===== src/rtl/matmul_tile_streamer.sv =====
// Packs an A/W element stream into zero-padded MxM tiles, runs the MatMul controller, drains C (k1 x k3); 1 beat/cycle, out_data holds while out_ready=0.
// in_ready/out_valid follow state combinationally; a WAIT watchdog is built when MM_TIMEOUT_EN is defined.
module matmul_tile_streamer #(
  parameter int M           = 3,
  parameter int TIMEOUT_CYC = 4096
) (
  input  logic               clk,
  input  logic               reset_n,
  input  logic               cmd_valid,
  output logic               cmd_ready,
  input  logic [7:0]         cmd_k1,
  input  logic [7:0]         cmd_k2,
  input  logic [7:0]         cmd_k3,
  input  logic               cmd_os,
  input  logic               in_valid,
  output logic               in_ready,
  input  logic [63:0]        in_data,
  output logic               out_valid,
  input  logic               out_ready,
  output logic [63:0]        out_data,
  output logic               out_last,
  output logic               err,
  output logic               busy,
  output logic               mm_start,
  input  logic               mm_done,
  output logic               mm_output_stationary,
  output logic [7:0]         mm_k1,
  output logic [7:0]         mm_k2,
  output logic [7:0]         mm_k3,
  output logic [64*M*M-1:0]  mm_A_tile_flat,
  output logic [64*M*M-1:0]  mm_W_tile_flat,
  input  logic [64*M*M-1:0]  mm_C_tile_flat
);

  localparam int CW = $clog2(M) + 1;
  localparam int NW = M * M;
  localparam int IW = (NW > 1) ? $clog2(NW) : 1;

  localparam logic [2:0] S_IDLE   = 3'd0;
  localparam logic [2:0] S_LOAD_A = 3'd1;
  localparam logic [2:0] S_LOAD_W = 3'd2;
  localparam logic [2:0] S_START  = 3'd3;
  localparam logic [2:0] S_WAIT   = 3'd4;
  localparam logic [2:0] S_DRAIN  = 3'd5;

  logic [2:0]          state, state_nxt;
  logic [CW-1:0]       row, col;
  logic [IW-1:0]       idx;
  logic [7:0]          row_lim, col_lim;
  logic                row_end, col_end, advance, cmd_bad, timeout;
  logic [NW-1:0][63:0] a_tile, w_tile, c_buf;

  assign in_ready  = (state == S_LOAD_A) || (state == S_LOAD_W);
  assign out_valid = (state == S_DRAIN);
  assign busy      = (state != S_IDLE);
  assign mm_start  = (state == S_START);

  // The same row/col walker serves A load, W load and C drain; only the bounds change.
  assign col_lim  = (state == S_LOAD_A) ? mm_k2 : mm_k3;
  assign row_lim  = (state == S_LOAD_W) ? mm_k2 : mm_k1;
  assign col_end  = (8'(col) == col_lim - 8'd1);
  assign row_end  = (8'(row) == row_lim - 8'd1);
  assign idx      = IW'(int'(row) * M + int'(col));
  assign advance  = (in_valid && in_ready) || (out_valid && out_ready);
  assign out_last = out_valid && row_end && col_end;
  assign out_data = c_buf[idx];

  assign mm_A_tile_flat = a_tile;
  assign mm_W_tile_flat = w_tile;

  assign cmd_bad = (cmd_k1 == 8'd0) || (cmd_k2 == 8'd0) || (cmd_k3 == 8'd0) ||
                   (cmd_k1 > 8'(M)) || (cmd_k2 > 8'(M)) || (cmd_k3 > 8'(M));

`ifdef MM_TIMEOUT_EN
  localparam int TW = $clog2(TIMEOUT_CYC + 1);
  logic [TW-1:0] wait_cnt;

  always_ff @(posedge clk or negedge reset_n) begin
    if (!reset_n)               wait_cnt <= '0;
    else if (state != S_WAIT)   wait_cnt <= '0;
    else                        wait_cnt <= wait_cnt + TW'(1);
  end

  assign timeout = (state == S_WAIT) && !mm_done && (wait_cnt == TW'(TIMEOUT_CYC - 1));
`else
  assign timeout = 1'b0;
`endif

  always_comb begin
    state_nxt = state;
    case (state)
      S_IDLE:   if (cmd_valid && cmd_ready && !cmd_bad) state_nxt = S_LOAD_A;
      S_LOAD_A: if (in_valid && row_end && col_end)     state_nxt = S_LOAD_W;
      S_LOAD_W: if (in_valid && row_end && col_end)     state_nxt = S_START;
      S_START:  state_nxt = S_WAIT;
      S_WAIT: begin
        if (mm_done)      state_nxt = S_DRAIN;
        else if (timeout) state_nxt = S_IDLE;
      end
      S_DRAIN:  if (out_ready && row_end && col_end)    state_nxt = S_IDLE;
      default:  state_nxt = S_IDLE;
    endcase
  end

  always_ff @(posedge clk or negedge reset_n) begin
    if (!reset_n) begin
      row <= '0;
      col <= '0;
    end else if (advance) begin
      if (col_end) begin
        col <= '0;
        row <= row_end ? '0 : row + CW'(1);
      end else begin
        col <= col + CW'(1);
      end
    end
  end

  // cmd_ready is a flop so it reads 0 while reset is held, then rises the cycle after release.
  always_ff @(posedge clk or negedge reset_n) begin
    if (!reset_n) begin
      state                <= S_IDLE;
      cmd_ready            <= 1'b0;
      err                  <= 1'b0;
      mm_k1                <= '0;
      mm_k2                <= '0;
      mm_k3                <= '0;
      mm_output_stationary <= 1'b0;
      a_tile               <= '0;
      w_tile               <= '0;
      c_buf                <= '0;
    end else begin
      state     <= state_nxt;
      cmd_ready <= (state_nxt == S_IDLE);
      err       <= 1'b0;
      case (state)
        S_IDLE: begin
          if (cmd_valid && cmd_ready) begin
            if (cmd_bad) begin
              err <= 1'b1;
            end else begin
              mm_k1                <= cmd_k1;
              mm_k2                <= cmd_k2;
              mm_k3                <= cmd_k3;
              mm_output_stationary <= cmd_os;
              a_tile               <= '0;
              w_tile               <= '0;
            end
          end
        end
        S_LOAD_A: if (in_valid) a_tile[idx] <= in_data;
        S_LOAD_W: if (in_valid) w_tile[idx] <= in_data;
        S_WAIT: begin
          if (mm_done)      c_buf <= mm_C_tile_flat;
          else if (timeout) err   <= 1'b1;
        end
        default: ;
      endcase
    end
  end

endmodule


===== config.mk =====
export PLATFORM = ihp-sg13g2
export DESIGN_NAME = matmul_tile_streamer
export DESIGN_NICKNAME = d
export VERILOG_FILES = /design/src/rtl/matmul_tile_streamer.sv
export SDC_FILE = /design/constraint.sdc
export NUM_CORES = 2
export LEC_CHECK = 0
export BUFFER_PORTS_ARGS = -buffer_cell sg13g2_buf_2
export CAP_MARGIN = 30
export CORE_MARGIN = 24
export CORE_UTILIZATION = 30
export DETAILED_ROUTE_END_ITERATION = 8
export RECOVER_POWER = 100
export SYNTH_ARGS = -nofsm -noshare
export SYNTH_HDL_FRONTEND = slang
export SYNTH_SLANG_ARGS = --single-unit

===== constraint.sdc =====
create_clock -name clk -period 1.45 [get_ports clk]
set_input_delay 0.0725 -clock clk [delete_from_list [all_inputs] [get_ports clk]]
set_output_delay 0.0725 -clock clk [all_outputs]
set_load 0.02 [all_outputs]

; Word level (Yosys, flattened, before mapping)
; Cells that the tools add are included.
[op_classes]
add_sub_neg = 5
n_reduce_logical = 32
muxes = 25
shift = 0
eq_ne = 11
multipliers = 1
magnitude_cmp = 5
n_bitwise = 1
div_mod_pow = 0
[op_table]
columns = op, n
row1 = 576-bit two-way mux, 4
row2 = 576-bit one-hot mux with 2 select lines, 2
row3 = 576-bit bitwise mux, 2
row4 = 64-bit binary-select mux with 4-bit select, 1
row5 = 64-bit demux with 4-bit select, 1
row6 = 64-bit two-way mux, 2
row7 = "8-bit by 2-bit greater-than comparator with 1-bit output, second input constant", 3
row8 = 8-bit logical NOT, 3
row9 = 3-bit two-way mux, 7
row10 = 3-bit one-hot mux with 6 select lines, 1
row11 = 3-bit by 8-bit == test with 1-bit output, 2
row12 = 8-bit two-way mux, 2
row13 = "8-bit by 1-bit subtractor with 8-bit output, second input constant", 2
row14 = 1-bit logical AND, 11
row15 = "2-bit != test, second input constant", 4
row16 = 4-bit AND reduction, 2
row17 = 1-bit logical OR, 7
row18 = "3-bit by 1-bit adder with 3-bit output, second input constant", 2
row19 = "3-bit by 2-bit == test with 1-bit output, second input constant", 2
row20 = "3-bit == test, second input constant", 2
row21 = 3-bit logical NOT, 2
row22 = "4-bit by 5-bit < comparator with 1-bit output, second input constant", 1
row23 = 4-bit by 3-bit adder with 4-bit output, 1
row24 = "4-bit by 1-bit greater-or-equal comparator with 1-bit output, second input constant", 1
row25 = 9 further kinds, 13
[totals]
romBits = 0
mem_count = 0
in_bits = 671
elab_cells = 116
ramBits = 0
regBits = 1764
latch_bits = 0

; Logic depth before layout (Yosys ltp)
[logic_depth]
depth_word = 11
mapped_depth = 15

; Worst setup path before layout
; Ideal clock, no wire load.
[synth_timing]
path_kind = reg-to-reg
from = reg row[2]
to = reg w_tile (netlist bit mm_W_tile_flat[100])
path_buffers = 6
setup_time_ps = 116
arrival_time_ps = 1395
path_slack_ps = -61
synth_period_minus_slack_ps = 1511
stages_incl_launch_ff = 15
cell_sequence = dfrbpq_1 buf_8 nor2b_1 buf_4 or2_2 buf_8 nor2_2 a221oi_1 buf_4 nor2_1 o21ai_1 buf_8 buf_16 a22oi_1 inv_1
[synth_between]
elab_chain_len = 9
word_cells_on_any_way = 10
classes_between = add/sub: 1 / mul: 1 / order compare: 2 / mux: 5 / reduce/logical: 1
[synth_lines]
columns = element, line_no
row1 = start: declaration, 47  ; logic [CW-1:0] row, col;
row2 = start signal: assignment, 112  ; row <= row_end ? '0 : row + CW'(1);
row3 = 3-bit by 2-bit multiplier with 4-bit output (*), 63  ; assign idx = IW'(int'(row) * M + int'(col));
row4 = 4-bit by 3-bit adder with 4-bit output (*), 63
row5 = 4-bit by 5-bit < comparator with 1-bit output (not written as such) / 4-bit by 1-bit greater-or-equal comparator with 1-bit output (equally long branches), 152  ; S_LOAD_W: if (in_valid) w_tile[idx] <= in_data;
row6 = 1-bit logical AND (not written as such), 152
row7 = 64-bit two-way mux (not written as such), 152
row8 = 64-bit demux with 4-bit select (*), 152
row9 = 576-bit bitwise mux (*), 152
row10 = 576-bit two-way mux (*), 152
row11 = 576-bit one-hot mux with 2 select lines (*), 136  ; case (state)
row12 = end signal: indexed assignment, 152
row13 = end: declaration, 51  ; logic [NW-1:0][63:0] a_tile, w_tile, c_buf;
; Every way passes the cells marked *; elsewhere a longest branch is shown, timed or not. The select of a mux whose other input is x is not followed.
; A chain may end at the register's enable or synchronous reset.

; Final worst setup path
[layout_timing]
from = reg row[1]
to = out out_data[38]
[layout_between]
elab_chain_len = 4
[layout_lines]
columns = element, line_no
row1 = 3-bit by 2-bit multiplier with 4-bit output, 63
row2 = 4-bit by 3-bit adder with 4-bit output, 63
row3 = 64-bit binary-select mux with 4-bit select, 66  ; assign out_data = c_buf[idx];
row4 = 64-bit two-way mux (not written as such), 66
row5 = end: declaration, 20  ; output logic [63:0] out_data,
; No other way between the ends. The select of a mux whose other input is x is not followed.

==> results_dict.tcl <==
set metrics [dict create \
    clk_pin_slew_ns 0.03 \
    final_core_util 0.4174 \
    setup_ws_ns -0.9675 \
    die_width_um 720.4 \
    drc_errors 0 \
    max-slew-margin-rel 0.7940 \
    area_growth_pct 38.36 \
    synth_flop_cell "dfrbpq_1" \
    avgSynthCellArea_um2 22.31 \
    path_max_fanout 8 \
    total_power_w 0.1471 \
    crit_chain "xor2_1 -> buf_1 -> mux2_2 -> buf_16 -> buf_2 -> buf_8 -> buf_8 -> a221oi_1 -> nor2_1 -> a21oi_2 -> o21ai_1 -> buf_4 -> buf_8" \
    synth.largest_area_cell "dfrbpq_1" \
    wl_metal2_mm 233.9 \
    nets 10760 \
    cp_slowest_stage_delay_ns 0.23 \
    hp-class "in2reg" \
    fp.dieArea_um2 519000 \
    fmax_mhz 413.6 \
    post-dp-hpwl_mm 418.6 \
    p_int_w 0.1153 \
    ir_drop_uv 18830 \
    cp-end-kind "output pin" \
    status "complete, but fails checks" \
    fanout_violations 1 \
    first_global_vias 68120 \
    yosysWarnings 1 \
    holdWs_ns 0.1779 \
    clock-sinks 1764 \
    synth_cells 6078 \
    violations "max-fanout violations, negative setup slack" \
    grt_setup_unrepaired "yes" \
    fp.dieH_um 720.4 \
    crit_family "buffers and inverters" \
    metal3_length_mm 266.0 \
    crit_arrival_ns 2.35 \
    synth_top_area_frac 0.6374 \
    cp.required_ns 1.38 \
    antenna_found_initial 12 \
    slew_violations 0 \
    postRouteAntennaNets 0 \
    io_buffers 1918 \
    io_pins 1919 \
    grt_max_degree 17 \
    vias_per_cell 6.773 \
    synth_area_leaders "dfrbpq_1 (64%), a22oi_1 (10%), mux2_1 (7.8%)" \
    drv_cap 0 \
    wl_metal4_mm 36.71 \
    fin_skew_ns 0.01504 \
    first_pass_iters 5 \
    syn_nets 6749 \
    h-tree-depth 5 \
    pre_cts_slack_ns -0.7421 \
    worstMarginPinSlew_ns 0.5165 \
    hold_viol_final 0 \
    ys_seq_elements 1764 \
    cts_buffers 270 \
    setup_viol 3208 \
    first_iter_violations 6462 \
    routed_wl_mm 539.9 \
    initial_core_util 0.3017 \
    place.detailed.instances 8942 \
    tritoncts "done" \
    drive_gt1_frac 0.1990 \
    slowest_stage "mux2_2" \
    power.leakage_nw 18150 \
    p_comb_frac 0.184 \
    seqPwrFrac 0.525 \
    path_class "reg2out" \
    vias 68400 \
    crit_buf_inv 7 \
    ctsRootBufferMaster "buf_16" \
    p_switching_w 0.03179 \
    clk_latency_ns 0.47 \
    layoutNonFillerInstCount 10100 \
    grt_pass1_wl_mm 715.0 \
    cts_buffer_depth 4 \
    cp_common_cell "buf_8" \
    synth.distinct_cells 38 \
    wire_per_inst_um 53.46 \
    clock_power_share 0.291 \
    grt.overflow.total 0 \
    yosysSeqAreaShare 0.6374 \
    finalCriticalPeriod_ns 2.418 \
    gp_congestion 0.6514 \
    netlist_area_um2 135600 \
    core_area_um2 449600 \
    tap_cells 0 \
    power_density_nw_per_um2 783.8 \
    cp-start-kind "flip-flop" \
    core.rowCount 177 \
    switching_share 0.2161 \
    fin_crit_sh 1.667 \
    globalRouteTotalUtil 0.1278 \
]
[state kept, by name, summed over array words and instances (netlist names)]
signal	flops
mm_k1	8
row	3
mm_W_tile_flat	576
mm_k2	8
err	1
state	3
mm_output_stationary	1
c_buf	576
mm_k3	8
mm_A_tile_flat	576
col	3
cmd_ready	1
[cell families after synthesis]
group	synth area share
AND/OR/NAND/NOR	0.01556
AO/OA/AOI/OAI	0.1306
XOR/XNOR	0.0005353
flip-flops	0.6374
buffers and inverters	0.1378
multiplexers	0.07815
[worst reg2reg max path, delay by kind of cell, from the launching register on]
family | cells | stage delay, ns
buf+inv | 10 | 1.11
flops | 1 | 0.21
simple gates | 2 | 0.08
xor+xnor | 1 | 0.16
compound gates | 3 | 0.44
[repair_timing]
| item | 4_1_cts | 5_1_grt |
|---|---|---|
| endpoints found under the setup margin | 1783 | 1798 |
| hold buffers | 782 | 10 |
| resized for setup | 308 | 103 |
| setup buffers | 96 | 19 |
| hold endpoints to repair | 1553 | 10 |
| pin swaps | 120 | 88 |
[Yosys cell counts (4+ instances only)]
| cell type | n |
|---|---|
| nor4_2 | 6 |
| dfrbpq_1 | 1764 |
| a21o_1 | 9 |
| xnor2_1 | 4 |
| a221oi_1 | 132 |
| nand4_1 | 5 |
| nor2_2 | 6 |
| buf_8 | 97 |
| buf_4 | 203 |
| buf_2 | 147 |
| nor3_1 | 18 |
| o21ai_1 | 109 |
| mux2_1 | 584 |
| nand3_1 | 12 |
| buf_1 | 23 |
| inv_1 | 1293 |
| buf_16 | 108 |
| nand3b_1 | 5 |
| and2_1 | 4 |
| nand2_1 | 22 |
| nor2b_1 | 26 |
| a21oi_1 | 76 |
| a22oi_1 | 1289 |
| or2_1 | 6 |
| nor2_1 | 100 |
| nand2b_1 | 10 |
[cell type report]
cell class,count,area (um^2)
antenna,8,43.55
clock buffer,273,12380
clock inverter,2,14.52
multi-input combinational,2442,30900
sequential,1764,86430
inverter,1294,7056
timing repair buffer,4317,50840
fill,25860,262000
[cell usage in the layout (no fill, tap or decap), types with 3 or more instances in the layout]
cell type      instances
a22oi_1             1289
buf_8                342
nand3_1               12
dfrbpq_2               5
nor3_1                 9
buf_4                157
or2_1                  6
and4_1                 3
nor2_2                32
buf_2               1027
inv_1               1287
dlygate4sd3_1        792
dfrbpq_1            1759
nor2_1                74
buf_1               1901
nand2b_1              10
nand2b_2               3
nand4_1                5
xnor2_1                4
antennanp              8
mux2_1               582
a21oi_2               34
nand3b_1               5
nor4_2                 6
nor2b_2                4
nand2_2                4
o21ai_1              109
nor2b_1               23
nand2_1               20
buf_16               371
a21o_1                 8
a21oi_1               43
inv_2                  9
nor3_2                10
a221oi_1             132
and2_1                 4
[path summary, 6_finish.rpt]
kind / end / cells after the start / start / slack [ns]
hold / removal: c_buf[420] / 3 / mm_C_tile_flat[420] / 0.18
min in group asynchronous: mm_A_tile_flat[572] / 3 / reset_n / 0.60
setup reg to reg: mm_A_tile_flat[120] / 16 / row[1] / -0.68
max in group asynchronous: mm_W_tile_flat[472] / 7 / reset_n / -0.44
setup / recovery: out_data[38] / 13 / row[1] / -0.97
hold reg to reg: mm_k2[3] / 1 / mm_k2[3] / 0.30
[metrics by stage]
step	TNS, ns	cell area (um^2)
finish	-937.85	187700
CTS	-768.65	189200
floorplan	-15.45	135600
global placement	-748.38	160600
detailed placement	-781.05	160700
global route	-1178.45	187700
[power by group through the flow]
stage	Clock [W]	Sequential (W)	Combinational, W
global route	0.0441	0.0777	0.0290
floorplan	0	0.0761	0.00958
CTS	0.0422	0.0769	0.0263
global placement	0	0.0773	0.0215
finish	0.0428	0.0773	0.0270
detailed placement	0	0.0774	0.0216
[per-layer routing]
metal	track usage	share of wire	vias up
Metal1	-	-	30370
Metal2	0.2726	0.43	34120
Metal3	0.2272	0.49	3725
Metal4	0.01260	0.068	182
Metal5	0.002663	0.0060	-
Note: power is estimated with default switching activity, not from simulation.
